File: config.mk
export PLATFORM = asap7
export DESIGN_NAME = age_order_tracker
export DESIGN_NICKNAME = d
export VERILOG_FILES = /design/src/rtl/age_order_tracker.sv
export SDC_FILE = /design/constraint.sdc
export NUM_CORES = 1
export LEC_CHECK = 0
export ABC_AREA = 1
export ABC_CLOCK_PERIOD_IN_PS = 660
export BUFFER_PORTS_ARGS = -buffer_cell BUFx2_ASAP7_75t_R
export CORE_MARGIN = 1.5
export CORE_UTILIZATION = 55
export CORNER = BC
export DETAILED_ROUTE_END_ITERATION = 12
export HOLD_SLACK_MARGIN = 12.0
export PLACE_DENSITY_LB_ADDON = 0.2
export SYNTH_ARGS = -nofsm -noshare
export SYNTH_HDL_FRONTEND = slang
export SYNTH_SLANG_ARGS = --single-unit
File: constraint.sdc
# times in ps, capacitances in fF
create_clock -name clk -period 660 [get_ports clk]
set_input_delay 99 -clock clk [delete_from_list [all_inputs] [get_ports clk]]
set_output_delay 99 -clock clk [all_outputs]
set_load 1 [all_outputs]
File: src/rtl/age_order_tracker.sv
// age_order_tracker
//   Allocation side and age bookkeeping for an NENT-entry out-of-order
//   buffer. Free slots are handed out lowest-index first. Each new entry
//   is recorded as younger than every entry that is still live. Every
//   cycle the oldest entry that is both valid and ready is offered to the
//   issue stage. That entry is freed when the offer is acknowledged.
//
// Ports
//   clk, rst     clock and synchronous active-high reset
//   flush        drop every entry at the next edge; wins over alloc/issue
//   alloc_req    dispatch wants one entry this cycle
//   alloc_gnt    request accepted; the entry is taken at this edge
//   alloc_idx    index of the lowest free slot (0 when full)
//   alloc_oh     one-hot form of alloc_idx (zero when full)
//   rdy          per-entry ready; only meaningful for valid entries
//   iss_vld      some valid entry is ready
//   iss_oh       one-hot oldest valid and ready entry
//   iss_idx      binary form of iss_oh
//   iss_ack      issue stage takes the pick at this edge
//   valid        registered entry-valid vector
//   count        registered number of valid entries
//   full, empty  count == NENT, count == 0
module age_order_tracker #(
    parameter int NENT = 8,
    parameter int IDXW = $clog2(NENT),
    parameter int CNTW = $clog2(NENT + 1)
) (
    input  logic            clk,
    input  logic            rst,
    input  logic            flush,
    input  logic            alloc_req,
    output logic            alloc_gnt,
    output logic [IDXW-1:0] alloc_idx,
    output logic [NENT-1:0] alloc_oh,
    input  logic [NENT-1:0] rdy,
    output logic            iss_vld,
    output logic [NENT-1:0] iss_oh,
    output logic [IDXW-1:0] iss_idx,
    input  logic            iss_ack,
    output logic [NENT-1:0] valid,
    output logic [CNTW-1:0] count,
    output logic            full,
    output logic            empty
);

    // age_reg[i][j] = 1 means entry i is older than entry j.
    logic [NENT-1:0][NENT-1:0] age_reg;
    logic [NENT-1:0][NENT-1:0] age_next;
    logic [NENT-1:0]           valid_reg;
    logic [NENT-1:0]           valid_kept;
    logic [NENT-1:0]           valid_next;
    logic [CNTW-1:0]           count_reg;
    logic [CNTW-1:0]           count_next;

    logic [NENT-1:0]           vr;
    logic [NENT-1:0]           pick_oh;
    logic [NENT-1:0]           free_oh;
    logic [IDXW-1:0]           free_idx;
    logic                      free_found;
    logic                      iss_fire;

    assign valid = valid_reg;
    assign count = count_reg;
    assign full  = (count_reg == CNTW'(NENT));
    assign empty = (count_reg == '0);

    // Lowest-numbered free slot. The search runs from the top down so
    // that the lowest free index is the last one written.
    always_comb begin
        free_idx   = '0;
        free_found = 1'b0;
        for (int i = NENT - 1; i >= 0; i--) begin
            if (!valid_reg[i]) begin
                free_idx   = IDXW'(i);
                free_found = 1'b1;
            end
        end
    end

    assign free_oh   = free_found ? ({{(NENT-1){1'b0}}, 1'b1} << free_idx) : '0;
    assign alloc_idx = free_idx;
    assign alloc_oh  = free_oh;
    assign alloc_gnt = alloc_req & ~full & ~rst & ~flush;

    // Oldest-ready pick. An entry wins when no other valid and ready
    // entry is older than it, that is, when its column holds no ready bit.
    assign vr = valid_reg & rdy;

    generate
        for (genvar gi = 0; gi < NENT; gi++) begin : g_entry
            logic [NENT-1:0] col;    // col[j] = age_reg[j][gi]
            logic [NENT-1:0] row_kept;

            for (genvar gj = 0; gj < NENT; gj++) begin : g_col
                assign col[gj] = age_reg[gj][gi];
            end

            assign pick_oh[gi] = vr[gi] & ~|(vr & col);

            // Issue clears the row and the column of the departing entry.
            assign row_kept = !iss_fire   ? age_reg[gi] :
                              iss_oh[gi]  ? '0 :
                                            (age_reg[gi] & ~iss_oh);

            // Allocation clears the row of the new entry. It then marks
            // every entry that survives this edge as older than the new one.
            assign age_next[gi] = !alloc_gnt  ? row_kept :
                                  free_oh[gi] ? '0 :
                                                ((row_kept & ~free_oh) |
                                                 (valid_kept[gi] ? free_oh : '0));

            always_ff @(posedge clk) begin
                if (!rst) begin
                    assert ((age_reg[gi] & col) == '0)
                        else $error("age matrix not antisymmetric at entry %0d", gi);
                end
            end
        end
    endgenerate

    assign iss_oh   = rst ? '0 : pick_oh;
    assign iss_vld  = |iss_oh;
    assign iss_fire = iss_vld & iss_ack & ~flush;

    always_comb begin
        iss_idx = '0;
        for (int i = 0; i < NENT; i++) begin
            if (iss_oh[i]) begin
                iss_idx = iss_idx | IDXW'(i);
            end
        end
    end

    // The slot freed by issue at this edge is not handed out again until
    // the next cycle, because free_oh is derived from the pre-edge valid_reg.
    assign valid_kept = valid_reg & ~(iss_fire ? iss_oh : '0);
    assign valid_next = valid_kept | (alloc_gnt ? free_oh : '0);
    assign count_next = count_reg + CNTW'(alloc_gnt) - CNTW'(iss_fire);

    always_ff @(posedge clk) begin
        if (rst || flush) begin
            valid_reg <= '0;
            age_reg   <= '0;
            count_reg <= '0;
        end else begin
            valid_reg <= valid_next;
            age_reg   <= age_next;
            count_reg <= count_next;
        end
    end

    always_ff @(posedge clk) begin
        if (!rst) begin
            assert ($onehot0(iss_oh))
                else $error("iss_oh has more than one bit set");
            assert ($countones(valid_reg) == int'(count_reg))
                else $error("count disagrees with valid vector");
        end
    end

endmodule

File: asap7_excerpts/config.mk
# Excerpt of asap7/config.mk
# A value set with ?= is a default, which the design's own settings replace.
export DONT_USE_CELLS          = *x1p*_ASAP7* *xp*_ASAP7*
export DONT_USE_CELLS          += SDF* ICG*
export IO_PLACER_H             ?= M4
export IO_PLACER_V             ?= M5
export PLACE_DENSITY ?= 0.60
export MIN_ROUTING_LAYER       ?= M2
export MIN_CLK_ROUTING_LAYER   ?= M4
export MAX_ROUTING_LAYER       ?= M7
File: asap7_excerpts/tech.lef
# Excerpt of asap7/lef/asap7_tech_1x_201209.lef
LAYER M1
  TYPE ROUTING ;
  DIRECTION VERTICAL ;
  PITCH 0.036 ;
  WIDTH 0.018 ;
END M1
LAYER M2
  TYPE ROUTING ;
  DIRECTION HORIZONTAL ;
  WIDTH 0.018 ;
  PITCH 0.045 0.036 ;
END M2
LAYER M3
  TYPE ROUTING ;
  DIRECTION VERTICAL ;
  PITCH 0.036 ;
  WIDTH 0.018 ;
END M3
LAYER M4
  TYPE ROUTING ;
  DIRECTION HORIZONTAL ;
  PITCH 0.048 ;
  WIDTH 0.024 ;
END M4
LAYER M5
  TYPE ROUTING ;
  DIRECTION VERTICAL ;
  PITCH 0.048 ;
  WIDTH 0.024 ;
END M5
LAYER M6
  TYPE ROUTING ;
  DIRECTION HORIZONTAL ;
  PITCH 0.064 ;
  WIDTH 0.032 ;
END M6
LAYER M7
  TYPE ROUTING ;
  DIRECTION VERTICAL ;
  PITCH 0.064 ;
  WIDTH 0.032 ;
  TYPE ROUTING ;
  DIRECTION VERTICAL ;
END M7
# Excerpt of asap7/lef/asap7sc7p5t_28_R_1x_220121a.lef
SITE asap7sc7p5t
  CLASS CORE ;
  SIZE 0.054 BY 0.270 ;
END asap7sc7p5t
File: asap7_excerpts/setRC.tcl
# Excerpt of asap7/setRC.tcl
# Resistance in kohm and capacitance in fF, per um of wire. Final timing uses extracted values instead.
set_layer_rc -layer M2 -resistance 4.62311E-02 -capacitance 1.84542E-01
set_layer_rc -layer M3 -resistance 3.63251E-02 -capacitance 1.53955E-01
set_layer_rc -layer M4 -resistance 2.03083E-02 -capacitance 1.89434E-01
set_layer_rc -layer M5 -resistance 1.93005E-02 -capacitance 1.71593E-01
set_layer_rc -layer M6 -resistance 1.18619E-02 -capacitance 1.76146E-01
set_layer_rc -layer M7 -resistance 1.25311E-02 -capacitance 1.47030E-01
set_wire_rc -signal -resistance 3.23151E-02 -capacitance 1.73323E-01
set_wire_rc -clock -resistance 5.13971E-02 -capacitance 1.44549E-01
File: asap7_excerpts/cells.lib
/* Parts of the Liberty data used for synthesis and timing (excerpt, values as in the source).
   Cells: for some kinds of gate, the type with the most total area after synthesis of run 1. Some
   cells of the worst setup path after synthesis of run 1 are included. Delay tables are given for
   some arcs of that path. Units and nominal conditions, the same in each file, are given once.
   Other cells, attributes and tables are omitted. */
/* asap7/lib/NLDM/asap7sc7p5t_AO_RVT_FF_nldm_211120.lib.gz */
library (asap7sc7p5t_AO_RVT_FF_nldm_211120) {
  delay_model : table_lookup;
  capacitive_load_unit (1,ff);
  leakage_power_unit : "1pW";
  time_unit : "1ps";
  voltage_unit : "1V";
  nom_temperature : 0;
  nom_voltage : 0.77;
  operating_conditions (PVT_0P77V_0C) {
    process : 1;
    temperature : 0;
    voltage : 0.77;
  }
  cell (AOI211x1_ASAP7_75t_R) {
    area : 0.17496;
    leakage_power () {
      value : 49.4074;
    }
    pin (Y) {
      direction : output;
      function : "(!A1 * !B * !C) + (!A2 * !B * !C)";
      max_capacitance : 46.08;
    }
    pin (A1) {
      direction : input;
      capacitance : 0.91577;
    }
    pin (A2) {
      direction : input;
      capacitance : 0.997;
    }
    pin (B) {
      direction : input;
      capacitance : 0.975073;
    }
    pin (C) {
      direction : input;
      capacitance : 1.05968;
    }
  }
}
/* asap7/lib/NLDM/asap7sc7p5t_INVBUF_RVT_FF_nldm_220122.lib.gz */
library (asap7sc7p5t_INVBUF_RVT_FF_nldm_211120) {
  lu_table_template (delay_template_7x7_x1) {
    variable_1 : input_net_transition;
    variable_2 : total_output_net_capacitance;
  }
  cell (BUFx6f_ASAP7_75t_R) {
    area : 0.1458;
    pin (Y) {
      direction : output;
      function : "A";
      max_capacitance : 184.32;
      timing () {
        related_pin : "A";
        timing_sense : positive_unate;
        timing_type : combinational;
        cell_fall (delay_template_7x7_x1) {
          index_1 ("5, 10, 20, 40, 80, 160, 320");
          index_2 ("2.88, 5.76, 11.52, 23.04, 46.08, 92.16, 184.32");
          values ( \
            "11.6621, 13.293, 16.0337, 20.8956, 30.1405, 48.369, 84.7359", \
            "13.3651, 14.9841, 17.745, 22.5971, 31.841, 50.0699, 86.4332", \
            "16.4406, 18.0847, 20.795, 25.6444, 34.9128, 53.1437, 89.5148", \
            "20.8547, 22.59, 25.426, 30.38, 39.6808, 57.9089, 94.2168", \
            "27.0463, 28.9333, 31.9833, 37.1106, 46.4456, 64.7215, 101.006", \
            "35.7222, 37.8226, 41.1084, 46.4533, 55.8543, 74.0139, 110.301", \
            "48.2373, 50.5824, 54.2681, 60.1279, 69.7688, 87.9994, 124.265" \
          );
        }
      }
    }
    pin (A) {
      direction : input;
      capacitance : 1.33316;
    }
  }
  cell (INVx1_ASAP7_75t_R) {
    area : 0.04374;
    leakage_power () {
      value : 32.6162;
    }
    pin (Y) {
      direction : output;
      function : "!A";
      max_capacitance : 46.08;
    }
    pin (A) {
      direction : input;
      capacitance : 0.683716;
    }
  }
}
/* asap7/lib/NLDM/asap7sc7p5t_SIMPLE_RVT_FF_nldm_211120.lib.gz */
library (asap7sc7p5t_SIMPLE_RVT_FF_nldm_250407) {
  lu_table_template (delay_template_7x7) {
    variable_1 : input_net_transition;
    variable_2 : total_output_net_capacitance;
  }
  cell (NAND2x1_ASAP7_75t_R) {
    area : 0.08748;
    cell_leakage_power : 73.0228;
    leakage_power () {
      value : 73.0228;
    }
    pin (Y) {
      direction : output;
      function : "(!A) + (!B)";
      max_capacitance : 46.08;
      timing () {
        related_pin : "A";
        timing_sense : negative_unate;
        timing_type : combinational;
        cell_rise (delay_template_7x7) {
          index_1 ("5, 10, 20, 40, 80, 160, 320");
          index_2 ("0.72, 1.44, 2.88, 5.76, 11.52, 23.04, 46.08");
          values ( \
            "7.75494, 9.7572, 13.6493, 21.2951, 36.4812, 66.7706, 127.311", \
            "9.39398, 11.4082, 15.3268, 23.0008, 38.2052, 68.507, 129.047", \
            "12.2943, 14.6909, 18.764, 26.4519, 41.6977, 72.0438, 132.584", \
            "16.4925, 19.5726, 24.8797, 33.49, 48.736, 79.0879, 139.679", \
            "22.6271, 26.6672, 33.6571, 44.9163, 62.784, 93.2773, 153.858", \
            "31.9254, 37.2873, 46.4897, 61.2265, 84.8613, 121.191, 182.38", \
            "47.13, 54.009, 65.6682, 85.2453, 116.418, 164.373, 238.201" \
          );
        }
      }
    }
    pin (A) {
      direction : input;
      capacitance : 1.07898;
    }
    pin (B) {
      direction : input;
      capacitance : 1.08055;
    }
  }
  cell (NOR2x1_ASAP7_75t_R) {
    area : 0.08748;
    cell_leakage_power : 45.8729;
    leakage_power () {
      value : 45.8729;
    }
    pin (Y) {
      direction : output;
      function : "(!A * !B)";
      max_capacitance : 46.08;
    }
    pin (A) {
      direction : input;
      capacitance : 1.08944;
    }
    pin (B) {
      direction : input;
      capacitance : 1.10419;
    }
  }
}
/* asap7/lib/NLDM/asap7sc7p5t_SEQ_RVT_FF_nldm_220123.lib */
library (asap7sc7p5t_SEQ_RVT_FF_nldm_220123) {
  cell (DFFHQNx1_ASAP7_75t_R) {
    area : 0.2916;
    leakage_power () {
      value : 150.698;
    }
    pin (QN) {
      direction : output;
      function : "IQN";
      max_capacitance : 46.08;
    }
    pin (CLK) {
      direction : input;
      capacitance : 0.52201;
    }
    pin (D) {
      direction : input;
      capacitance : 0.62135;
    }
    ff (IQN,IQNN) {
      clocked_on : "CLK";
      next_state : "!D";
    }
  }
}
# [Word level (Yosys, flattened, before mapping)]
# Cells that the tools add are included.
[totals] out_inout_bits=38 in_bits=13 mem_bits_rw=0 register_bits=76 rom_bits=0 word_cells=154 latch_bits=0 n_memories=0
[classes] eq_ne=1 bitwise=54 reduce_logical=19 multipliers=0 n_lt_le_gt_ge=0 div=0 n_mux=67 shift=1 n_addsub=2
[ops] op="8-bit two-way mux" n=44
[ops] op="8-bit AND" n=26
[ops] op="8-bit bitwise OR" n=9
[ops] op="8-bit OR reduction" n=9
[ops] op="3-bit two-way mux" n=12
[ops] op="8-bit inverter" n=3
[ops] op="1-bit AND" n=13
[ops] op="1-bit two-way mux" n=9
[ops] op="1-bit zero test" n=8
[ops] op="1-bit by 3-bit << shifter with 8-bit output, first input constant" n=1
[ops] op="4-bit by 1-bit adder with 4-bit output" n=1
[ops] op="4-bit equality test, second input constant" n=1
[ops] op="4-bit zero test" n=1
[ops] op="2-bit two-way mux" n=2
[ops] op="4-bit by 1-bit subtractor with 4-bit output" n=1
[ops] op="1-bit inverter" n=3
[ops] op="1-bit logical OR" n=1

# [Longest topological paths before layout]
# Gate-level depths: netlist of run 1.
[logic_depth] ltp_word=16 ltp_mapped=17 mapped_depth_nobuf=15

# [Worst setup path after synthesis of run 1]
# OpenSTA, ideal clock, no wires.
[synth_path] path_kind="in2reg" start="input port rst" end="register count_reg[1], in the netlist count[1]" required_ps=644.9 arrival_ps=331.9 setup_ps=15.1 cell_stages=15 n_path_buf=2 slack_ps=313.0 path_cell_list="BUFx6f > INVx2 > NAND2x1 > NOR2x1 > NAND2x1 > NOR2x1 > NAND2x1 > NAND2x1 > NOR2x2 > AOI21x1 > BUFx12f > NOR2x1 > OAI21x1 > FAx1 > AND2x2"
[synth_via] elab_chain_cells=5 elab_cells_between_ends=10 classes_between="add/sub: 2; mux: 1; bitwise: 5; reduce/logical: 2"
[synth_lines] item="from (decl)" line_no="29" text="input logic rst,"
[synth_lines] item="1-bit inverter or 8-bit two-way mux (tied branches)" line_no="83, 121"
[synth_lines] item="1-bit AND or 8-bit OR reduction (tied branches)" line_no="83, 122"
[synth_lines] item="1-bit AND (on tied branches)" line_no="83, 123"
[synth_lines] item="4-bit by 1-bit adder with 4-bit output or 1-bit AND (tied branches)" line_no="138, 123"
[synth_lines] item="4-bit by 1-bit subtractor with 4-bit output *" line_no="138" text="assign count_next = count_reg + CNTW'(alloc_gnt) - CNTW'(iss_fire);"
[synth_lines] item="net count_next[1]" line_no="53" text="logic [CNTW-1:0] count_next;"
[synth_lines] item="to (signal assigned)" line_no="148" text="count_reg <= count_next;"
[synth_lines] item="to (decl)" line_no="52" text="logic [CNTW-1:0] count_reg;"
# Mark *: on every way through the listed nets, which the timed path passes. The rest lies on a longest branch.
# A chain may end at the register's enable or synchronous reset.

# [Worst setup path after layout of run 1]
[layout_path] start="register valid_reg[0], in the netlist valid[0]" end="register count_reg[1], in the netlist count[1]"
[layout_via] elab_chain_cells=10 elab_cells_between_ends=38 classes_between="add/sub: 1; mux: 1; bitwise: 19; reduce/logical: 17"
[layout_lines] item="from (decl)" line_no="49" text="logic [NENT-1:0] valid_reg;"
[layout_lines] item="from (signal assigned)" line_no="146" text="valid_reg <= valid_next;"
[layout_lines] item="8-bit AND *" line_no="87" text="assign vr = valid_reg & rdy;"
[layout_lines] item="8-bit AND" line_no="98" text="assign pick_oh[gi] = vr[gi] & ~|(vr & col);"
[layout_lines] item="8-bit OR reduction" line_no="98"
[layout_lines] item="1-bit zero test" line_no="98"
[layout_lines] item="1-bit AND" line_no="98"
[layout_lines] item="8-bit two-way mux *" line_no="121" text="assign iss_oh = rst ? '0 : pick_oh;"
[layout_lines] item="8-bit OR reduction *" line_no="122" text="assign iss_vld = |iss_oh;"
[layout_lines] item="1-bit AND * (2 in a row)" line_no="123" text="assign iss_fire = iss_vld & iss_ack & ~flush;"
[layout_lines] item="4-bit by 1-bit subtractor with 4-bit output *" line_no="138"
[layout_lines] item="net count_next[1]" line_no="53"
# Marked as above.

# [The excerpt's cells in the synthesized netlist of run 1]
[synth_cells_by_type] lib_cell="DFFHQNx1" n=76 area_um2=22.162
[synth_cells_by_type] lib_cell="NOR2x1" n=150 area_um2=13.122
[synth_cells_by_type] lib_cell="NAND2x1" n=105 area_um2=9.185
[synth_cells_by_type] lib_cell="AOI211x1" n=35 area_um2=6.124
[synth_cells_by_type] lib_cell="INVx1" n=98 area_um2=4.287
[synth_cells_by_type] lib_cell="BUFx6f" n=8 area_um2=1.166
[synth_cells_by_type] lib_cell="other types (27)" n=250 area_um2=29.175
[synth_cells_by_type] lib_cell="all cells" n=722 area_um2=85.220

# [Cell delays on the worst setup path before layout of run 1]
# OpenSTA, ideal clock, no wires.
[synth_launch] path_kind="in2reg" port_arrival_ps=99.0
[synth_path_arcs] lib_cell="BUFx6f" arc="A to Y" edge_in_out="fall to fall" input_transition_ps=0.0 output_load_fF=11.13 arc_delay_ps=14.1 out_arrival_ps=113.1
[synth_path_arcs] lib_cell="INVx2" arc="A to Y" edge_in_out="fall to rise" input_transition_ps=12.8 output_load_fF=7.55 arc_delay_ps=15.7 out_arrival_ps=128.8
[synth_path_arcs] lib_cell="NAND2x1" arc="B to Y" edge_in_out="rise to fall" input_transition_ps=24.6 output_load_fF=1.10 arc_delay_ps=9.3 out_arrival_ps=138.1
[synth_path_arcs] lib_cell="NOR2x1" arc="B to Y" edge_in_out="fall to rise" input_transition_ps=12.0 output_load_fF=1.08 arc_delay_ps=8.8 out_arrival_ps=146.9
[synth_path_arcs] lib_cell="NAND2x1" arc="B to Y" edge_in_out="rise to fall" input_transition_ps=12.4 output_load_fF=1.09 arc_delay_ps=7.5 out_arrival_ps=154.4
[synth_path_arcs] lib_cell="NOR2x1" arc="A to Y" edge_in_out="fall to rise" input_transition_ps=9.4 output_load_fF=1.08 arc_delay_ps=8.9 out_arrival_ps=163.4
[synth_path_arcs] lib_cell="NAND2x1" arc="B to Y" edge_in_out="rise to fall" input_transition_ps=12.1 output_load_fF=3.56 arc_delay_ps=13.1 out_arrival_ps=176.4
[synth_path_arcs] lib_cell="NAND2x1" arc="A to Y" edge_in_out="fall to rise" input_transition_ps=19.4 output_load_fF=4.22 arc_delay_ps=22.2 out_arrival_ps=198.6
[synth_path_arcs] lib_cell="NOR2x2" arc="A to Y" edge_in_out="rise to fall" input_transition_ps=31.6 output_load_fF=2.17 arc_delay_ps=13.9 out_arrival_ps=212.5
[synth_path_arcs] lib_cell="AOI21x1" arc="A2 to Y" edge_in_out="fall to rise" input_transition_ps=15.1 output_load_fF=2.60 arc_delay_ps=14.8 out_arrival_ps=227.3
[synth_path_arcs] lib_cell="BUFx12f" arc="A to Y" edge_in_out="rise to rise" input_transition_ps=23.5 output_load_fF=18.79 arc_delay_ps=20.3 out_arrival_ps=247.6
[synth_path_arcs] lib_cell="NOR2x1" arc="B to Y" edge_in_out="rise to fall" input_transition_ps=15.0 output_load_fF=3.27 arc_delay_ps=15.0 out_arrival_ps=262.6
[synth_path_arcs] lib_cell="OAI21x1" arc="A2 to Y" edge_in_out="fall to rise" input_transition_ps=23.0 output_load_fF=2.24 arc_delay_ps=15.5 out_arrival_ps=278.2
[synth_path_arcs] lib_cell="FAx1" arc="B to CON" edge_in_out="rise to fall" input_transition_ps=21.0 output_load_fF=1.86 arc_delay_ps=21.5 out_arrival_ps=299.7
[synth_path_arcs] lib_cell="FAx1" arc="CON to SN" edge_in_out="fall to rise" input_transition_ps=30.0 output_load_fF=0.58 arc_delay_ps=14.0 out_arrival_ps=313.6
[synth_path_arcs] lib_cell="AND2x2" arc="B to Y" edge_in_out="rise to rise" input_transition_ps=25.7 output_load_fF=0.62 arc_delay_ps=18.3 out_arrival_ps=331.9
[synth_path_end] arrival_ps=331.9 required_ps=644.9 slack_ps=313.0

==> results by group, run 1 <==
Status
  • Outcome: complete, no violations

Clock network
  • Post-CTS sizing: 0
  • CTS Buf Count: 9
  • Post-CTS Hold Buffers: 0
  • Worst-Skew Late Latency: 49 ps
  • Clock Root Buffer: BUFx4
  • Post-CTS Setup Bufs: 0
  • TritonCTS clock tree: built
  • Clock sinks: 76
  • Max clock buf depth: 2
  • Worst-path clk slew: 19 ps
  • CTS H-tree depth: 3

Cells and area
  • Layout cell share with drive strength beyond 1: 20.7%
  • Ant. Diodes: 0
  • Max reg flops: 64
  • Synthesis-to-layout area growth: 6.42%
  • Finished Core Util: 60.1%
  • Total Nets Final: 773

Power and ir drop
  • VDD IR max: 0.00159 V
  • Combinational share of power: 7.5%
  • LEAKAGE: 0.0559 uW
  • P_sw: 85.2 uW
  • Pwr dens: 3720 nW/um^2
  • P_int: 252 uW
  • Clk pwr share: 40.6%
  • Sw frac: 25.2%
  • Sequential power share: 51.8%

Detailed routing
  • Routed Antenna Nets: 0
  • DRT Pass-1 Iters: 4
  • WL M3: 1.05 mm
  • Vias per inst: 7.47
  • Post-DR wirelength/cell: 2.55 um
  • M2 WL: 810 um
  • Drt total wl: 2.18 mm
  • Via count: 6,375
  • Iter 0 DRT Violations: 109
  • M4 Wirelength: 269 um
  • Final routed DRC violation total: 0
  • Top routing layer in use: M5

GRT
  • First-pass GRT wire length: 3.26 mm
  • Vias in the first global route: 5,602
  • Largest net degree at the start of global routing: 24
  • Grt ovf: 0
  • Total GRT Usage: 11.1%

Floorplan
  • Initial Util: 56.5%
  • Die X-Extent: 15.4 um
  • # rows: 45
  • Die area: 239 um^2
  • Core Region: 151 um^2
  • Die height: 15.4 um
  • IO Pins: 51

STA
  • RSZ-0062 raised after global routing: no
  • Setup WS post-layout: 260 ps
  • Final hold viol count: 0
  • Slew margin rel.: 56.7%
  • Worst Skew: 3.90 ps
  • Setup Total Neg Slack: 0 ps
  • Fmax: 2500 MHz
  • Post-route minimum period: 400 ps
  • Final worst-path cycle share: 60.6%
  • Least-Margin Pin Slew: 138 ps
  • Slew Limit Fails: 0
  • Endpoints failing setup: 0

Logic synthesis
  • Post-Syn Area: 85.2 um^2
  • Synthesized area per cell: 0.118 um^2
  • Cell taking the most area after synthesis: DFFHQNx1
  • Yosys warning total: 1
  • Ranking of synthesized cells by area: DFFHQNx1 (26%), NOR2x1 (15%), NAND2x1 (11%)
  • Synth Net Count: 736
  • Yosys reg bits: 76
  • Mapped Cells: 722
  • Synth cell types: 33
  • Synth top area share: 26.0%
  • Register area share after synthesis: 26.0%

Placed design
  • RePlAce Congestion: 0.612
  • Worst slack at placement: 223 ps
  • Port Buffers: 50
  • Detailed Place HPWL: 1.68 mm

Critical path
  • Max Fanout on Critical Path: 13
  • Crit path launch type: register
  • Worst EP arrival: 441 ps
  • Required time worst endpoint: 701 ps
  • CP Capture Type: register
  • WS Path Type: reg2reg

Flow run
  • Maxcap violations: 0

Min path
  • HP Class: reg2reg
-- critical path, cell delays in order (launching register included) --
cell	delay, ps
DFFHQNx1	70
INVx8	12
NAND2x2	33
OAI22x1	19
NOR2x1	15
NAND2x2	14
NAND2x1	22
NOR2x2	15
AOI21x1	62
NOR2x1	35
OAI21x1	20
FAx1	39
AND2x2	19
-- power by group through the flow --
stage	clock network [uW]	logic, uW	registers (uW)
2_1_floorplan	0	20.3	181
3_3_place_gp	0	25.0	182
3_5_place_dp	0	25.2	182
4_1_cts	137	25.2	175
5_1_grt	142	26.3	175
6_report	137	25.4	175
-- cell families after synthesis --
kind of cell | after synthesis | synth area share (%)
fa+ha+maj | 1 | 0.240
flops | 76 | 26.0
buf+inv | 133 | 9.38
simple gates | 351 | 40.3
compound gates | 158 | 23.5
xor+xnor | 3 | 0.565
-- Yosys cell counts --
library cell	count
AOI21x1	45
OAI21x1	13
OR4x1	1
INVx1	98
INVx8	1
AND2x2	24
FAx1	1
BUFx3	1
OAI22x1	19
NOR3x1	7
BUFx4f	1
BUFx2	12
INVx4	2
NAND2x1	105
AND3x1	14
XOR2x2	3
INVx2	4
AOI22x1	2
DFFHQNx1	76
INVx3	1
AND2x4	2
INVx5	3
NOR3x2	1
AOI211x1	35
BUFx6f	8
BUFx12f	2
NAND2x2	27
OA21x2	5
NOR2x2	15
NAND3x1	5
NOR2x1	150
AO21x1	34
OA211x2	5
-- area by class of cell --
class                      instances  area, um^2
sequential                        76        22.2
tap                               90        2.62
inverter                         109        5.22
clock inverter                     2       0.146
fill                             846        60.2
timing repair buffer              50        3.65
multi-input combinational        513        55.1
clock buffer                      13        1.82
-- cells in the final DEF, fill, tap and decap left out, drive strengths merged --
cell    count
AOI22       2
AO21       34
AND3       14
FA          1
NOR3        8
AOI211     35
OA21        5
NOR2      165
OR4         1
AOI21      45
BUF        63
AND2       26
NAND2     132
XOR2        3
INV       111
OA211       5
OAI22      19
OAI21      13
DFFHQN     76
NAND3       5
-- metal layers --
| metal | up-vias | GRT usage, % |
|---|---|---|
| M5 | 0 | 2.42 |
| M6 | 0 | 0 |
| M1 | 2354 | - |
| M2 | 3505 | 26.4 |
| M4 | 51 | 2.65 |
| M3 | 465 | 22.1 |
| M7 | - | 0 |
-- stage by stage --
stage	total power, uW	std cells	hold slack (ps)	area (um^2)
2_1_floorplan	201	722	40.2	85.2
4_1_cts	337	853	42.8	90.7
3_5_place_dp	207	838	42.5	88.7
5_1_grt	344	853	43.8	90.7
6_report	338	853	43.1	90.7
3_3_place_gp	207	838	41.6	88.7
-- final timing paths --
kind,startpoint,to,slack [ps],cells after the start
min,age_reg[36],age_reg[36],43,1
max reg2reg,valid[0],count[1],260,12
min reg2reg,age_reg[36],age_reg[36],43,1
max,valid[0],count[1],260,12
(Power assumes the default switching activity.)
==> inputs of run 2 (changes only) <==
Settings changed: ABC_CLOCK_PERIOD_IN_PS 660 to 392.
Clock period 660 ps to 392 ps, I/O delays scaled along.
==> run 2 against run 1 <==
  * Die area is the same
  * Sequential cell count is the same
  * Register-to-register slack worse by 200 ps
  * Via count shrank 1.3%
  * Clock power grew 70%
  * Final area increased by 0.71%
  * Global-route usage increased by 0.29 points
  * Power up 69%
  * Sequential share of layout area shrank 0.17 points
  * Count of clock-buffer cells in the layout increased by 1
  * Critical path type is now reg2out
  * Largest power group unchanged
==> results by group, run 2 (synthesis results as in run 1) <==
Clock network
  • Clock sinks: 76
  • Post-CTS Setup Bufs: 0
  • CTS H-tree depth: 3
  • Worst-path clk slew: 19 ps
  • TritonCTS clock tree: built
  • CTS Buf Count: 9
  • Post-CTS sizing: 0
  • Post-CTS Hold Buffers: 0
  • Clock Root Buffer: BUFx4
  • Max clock buf depth: 2
  • Worst-Skew Late Latency: 49 ps

Critical path
  • Max Fanout on Critical Path: 9
  • CP peak stage delay: 66 ps
  • WS Path Type: reg2out
  • Crit. Startpoint: valid[4]
  • Reg2reg start: valid[4]
  • Crit path launch type: register
  • Worst path slowest cell: DFFHQNx1
  • Sequence of cells on the critical path: INVx5, NAND2x2, NOR2x1, NOR2x1, INVx1, NOR2x1, NAND2x1, NAND2x2, NOR2x2, NAND2x1, BUFx2
  • Most frequent CP cell: NOR2x1
  • CP Capture Type: primary output
  • Worst EP arrival: 287 ps
  • Required time worst endpoint: 333 ps

Detailed routing
  • Final routed DRC violation total: 0
  • M2 WL: 785 um
  • WL M3: 1.10 mm
  • Drt total wl: 2.24 mm
  • Iter 0 DRT Violations: 136
  • Vias per inst: 7.31
  • M4 Wirelength: 313 um
  • DRT Pass-1 Iters: 4
  • Post-DR wirelength/cell: 2.60 um
  • Routed Antenna Nets: 0
  • Via count: 6,295

Floorplan
  • Initial Util: 56.5%
  • Core Region: 151 um^2
  • # rows: 45
  • Die X-Extent: 15.4 um
  • Die area: 239 um^2
  • IO Pins: 51
  • Die height: 15.4 um

GRT
  • M4 Use GR: 4.16%
  • GR peak layer: M2
  • Largest net degree at the start of global routing: 23
  • First-pass GRT wire length: 3.32 mm
  • M2 usage: 25.5%
  • Total GRT Usage: 11.4%
  • M3 GRT Util: 23.0%
  • Grt ovf: 0
  • Vias in the first global route: 5,793

Cells and area
  • Total Nets Final: 780
  • # fillers: 856
  • Ant. Diodes: 0
  • Max reg flops: 64
  • Synthesis-to-layout area growth: 7.17%
  • Commonest non-fill, non-tap cell in the layout: NOR2x1
  • Layout cell share with drive strength beyond 1: 21.5%
  • Commonest cells after routing, fill and taps aside: NOR2x1 (150), NAND2x1 (105), INVx1 (98)

Power and ir drop
  • Pwr dens: 6250 nW/um^2
  • LEAKAGE: 0.0567 uW
  • VDD IR max: 0.00274 V
  • Overall power: 571 uW

STA
  • Final worst-path cycle share: 88.1%
  • Fmax: 2890 MHz
  • Least-Margin Pin Slew: 114 ps
  • Slew Limit Fails: 0
  • Final hold viol count: 0
  • Post-route minimum period: 345 ps
  • Endpoints failing setup: 0
  • Slew margin rel.: 64.3%
  • RSZ-0062 raised after global routing: no
  • Setup Total Neg Slack: 0 ps
  • Worst Skew: 3.51 ps

Status
  • Outcome: complete, no violations

Placed design
  • Port Buffers: 50
  • RePlAce Congestion: 0.614
  • Detailed Place HPWL: 1.75 mm

Flow run
  • Maxcap violations: 0

Min path
  • Hold path start: age_reg[9]
  • HP Class: reg2reg
-- run 2: changes by cell type in the layout (fill, tap and decap cells not counted) --
cell,previous run,this run
BUFx4f,2,1
BUFx3,0,7
BUFx2,50,52
-- run 2: cell type report --
cell class              instances  area (um^2)  area share (%)
multi-input cells             513         55.1            60.3
clock buffers                  14         1.85            2.03
flip-flops and latches         76         22.2            24.3
clock inverters                 2        0.146           0.160
inverters                     109         5.22            5.72
repair buffers                 57         4.26            4.66
well taps                      90         2.62            2.87
-- run 2: routing by layer --
| layer | share of wire, % | up-vias |
|---|---|---|
| M6 | 0 | 0 |
| M2 | 35 | 3382 |
| M4 | 14 | 42 |
| M7 | 0 | - |
| M3 | 49 | 502 |
| M5 | 1.9 | 0 |
| M1 | - | 2369 |
-- run 2: worst paths after layout --
path / end / slack [ps] / cells past startpoint
max: iss_vld / 47 / 11
min reg2reg: age_reg[9] / 44 / 2
max reg2reg: age_reg[20] / 60 / 15
min: age_reg[9] / 44 / 2
-- run 2: where the power goes --
part,internal (uW),leakage (uW),switching [uW]
Combinational,12.5,0.0425,31.6
Sequential,292,0.0125,1.78
Clock,121,0.00164,112
-- run 2: worst max-delay path: cells and delay by family (launching register included) --
kind / cells / cell delay, ps
AND/OR/NAND/NOR: 8 / 122
flip-flops: 1 / 66
buffers and inverters: 3 / 39
-- run 2: per-stage QoR --
stage          cell area, um^2  hold slack, ps  setup WS [ps]  cells  util, %
2_1_floorplan             85.2            40.2           85.2    722        -
3_3_place_gp              89.3            43.6           55.8    845     59.2
3_5_place_dp              89.3            43.4           52.1    845     59.2
4_1_cts                   91.3            44.0           50.9    861     60.5
5_1_grt                   91.3            45.6           34.9    861     60.5
6_report                  91.3            44.0           46.5    861     60.5
==> inputs of run 3 (changes only) <==
Settings changed: ABC_CLOCK_PERIOD_IN_PS 392 to 360.
Clock period 392 ps to 360 ps, I/O delays scaled along.
==> run 3 against run 2 <==
  * Clock skew shrank 0.15 ps
  * Clock power shrank 8%
  * Routed wire length shrank 1.8%
  * Critical path type is now reg2reg
  * Largest cell class unchanged
  * Highest routed layer unchanged
==> results by group, run 3 (synthesis results as in run 1) <==
Floorplan
  • IO Pins: 51
  • Die X-Extent: 15.4 um
  • Core Region: 151 um^2
  • # rows: 45
  • Die height: 15.4 um
  • Die area: 239 um^2
  • Initial Util: 56.5%

Clock network
  • Post-CTS Setup Bufs: 0
  • Clock sinks: 76
  • Post-CTS Hold Buffers: 0
  • Worst-Skew Late Latency: 49 ps
  • Worst-path clk slew: 19 ps
  • CTS H-tree depth: 3
  • Post-CTS sizing: 0
  • Max clock buf depth: 2
  • CTS Buf Count: 9
  • Clock Root Buffer: BUFx4
  • TritonCTS clock tree: built

Detailed routing
  • WL M3: 1.07 mm
  • Drt total wl: 2.20 mm
  • Vias per inst: 7.22
  • M2 WL: 803 um
  • Post-DR wirelength/cell: 2.53 um
  • Top routing layer in use: M5
  • Final routed DRC violation total: 0
  • Via count: 6,258
  • Routed Antenna Nets: 0
  • DRT Pass-1 Iters: 4
  • M4 Wirelength: 269 um
  • Iter 0 DRT Violations: 109

STA
  • Least-Margin Pin Slew: 111 ps
  • Setup WS post-layout: 21.2 ps
  • Setup Total Neg Slack: 0 ps
  • Endpoints failing setup: 0
  • RSZ-0062 raised after global routing: no
  • Worst Skew: 3.36 ps
  • Slew margin rel.: 65.3%
  • Post-route minimum period: 339 ps
  • Slew Limit Fails: 0
  • Fmax: 2950 MHz
  • Final hold viol count: 0
  • Final worst-path cycle share: 94.1%

Placed design
  • Port Buffers: 50
  • Post-Place Cells: 852
  • RePlAce Congestion: 0.599
  • Detailed Place HPWL: 1.74 mm
  • Worst slack at placement: 25.9 ps

Cells and area
  • Total Nets Final: 787
  • Finished Core Util: 60.7%
  • Commonest non-fill, non-tap cell in the layout: NOR2x1
  • # fillers: 836
  • Synthesis-to-layout area growth: 7.41%
  • Non-filler cells, final: 867
  • Commonest cells after routing, fill and taps aside: NOR2x1 (150), NAND2x1 (105), INVx1 (98)
  • Layout cell share with drive strength beyond 1: 22.1%
  • Register Area: 22.2 um^2
  • Max reg flops: 64
  • Ant. Diodes: 0
  • Multi-input gate area: 55.1 um^2

Critical path
  • Max Fanout on Critical Path: 14
  • Required time worst endpoint: 396 ps
  • WS Path Type: reg2reg
  • Sequence of cells on the critical path: INVx5, NAND2x2, NOR2x1, NAND2x1, NOR2x1, NAND2x2, NAND2x1, NOR2x2, AOI21x1, BUFx3, NAND2x2, NAND2x2, AND2x2, AOI211x1
  • Worst path slowest cell: DFFHQNx1
  • CP Capture Type: register
  • Delay-heaviest family, CP: simple AND/OR/NAND/NOR gates
  • Reg2reg path depth: 14
  • Levels on crit path: 14
  • Worst EP arrival: 375 ps
  • Buf+Inv Stages, Crit Path: 2
  • Crit path launch type: register
  • CP peak stage delay: 56 ps
  • Most frequent CP cell: NAND2x2

GRT
  • Grt ovf: 0
  • First-pass GRT wire length: 3.30 mm
  • Total GRT Usage: 11.2%
  • Largest net degree at the start of global routing: 23
  • Vias in the first global route: 5,857

Power and ir drop
  • LEAKAGE: 0.0571 uW
  • Pwr dens: 6380 nW/um^2
  • VDD IR max: 0.00220 V
  • Overall power: 584 uW

Status
  • Outcome: complete, no violations

Flow run
  • Maxcap violations: 0

Min path
  • HP Class: reg2reg
  • WHS Path Cells: 1
==> run 3: worst paths after layout <==
path	slack, ps	start	to
max	21	valid[2]	age_reg[28]
min	42	age_reg[63]	age_reg[63]
max reg2reg	21	valid[2]	age_reg[28]
min reg2reg	42	age_reg[63]	age_reg[63]
==> run 3: area by class of cell <==
cell class | instances | share of cell area [%]
Timing Repair Buffer | 64 | 5.32
Tap cell | 90 | 2.87
Clock buffer | 10 | 1.26
Clock inverter | 5 | 0.478
Sequential cell | 76 | 24.2
Multi-Input combinational cell | 513 | 60.2
Inverter | 109 | 5.70
==> run 3: through the flow <==
step                      hold WS, ps  area (um^2)
after detailed placement         41.9         89.9
after CTS                        42.1         91.5
after global routing             43.0         91.5
after global placement           41.2         89.9
after floorplan                  40.2         85.2
final                            41.7         91.5
==> run 3: worst reg2reg max path, stage delays in order, from the launching register on <==
cell      delay, ps
DFFHQNx1         56
INVx5            15
NAND2x2          36
NOR2x1           21
NAND2x1          13
NOR2x1           16
NAND2x2          21
NAND2x1          20
NOR2x2           13
AOI21x1          11
BUFx3            30
NAND2x2          23
NAND2x2          17
AND2x2           22
AOI211x1         10
==> run 3: report_power, final <==
| group | switching, uW | internal [uW] | total [uW] |
|---|---|---|---|
| Sequential | 1.95 | 318 | 320 |
| Combinational | 34.6 | 14.3 | 48.9 |
| Clock | 128 | 87.7 | 215 |
==> run 3: per-layer routing <==
metal / track usage (%) / vias up
M1: - / 2382
M2: 25.5 / 3404
M3: 22.8 / 416
M4: 3.00 / 56
M5: 2.61 / 0
M6: 0 / 0
M7: 0 / -
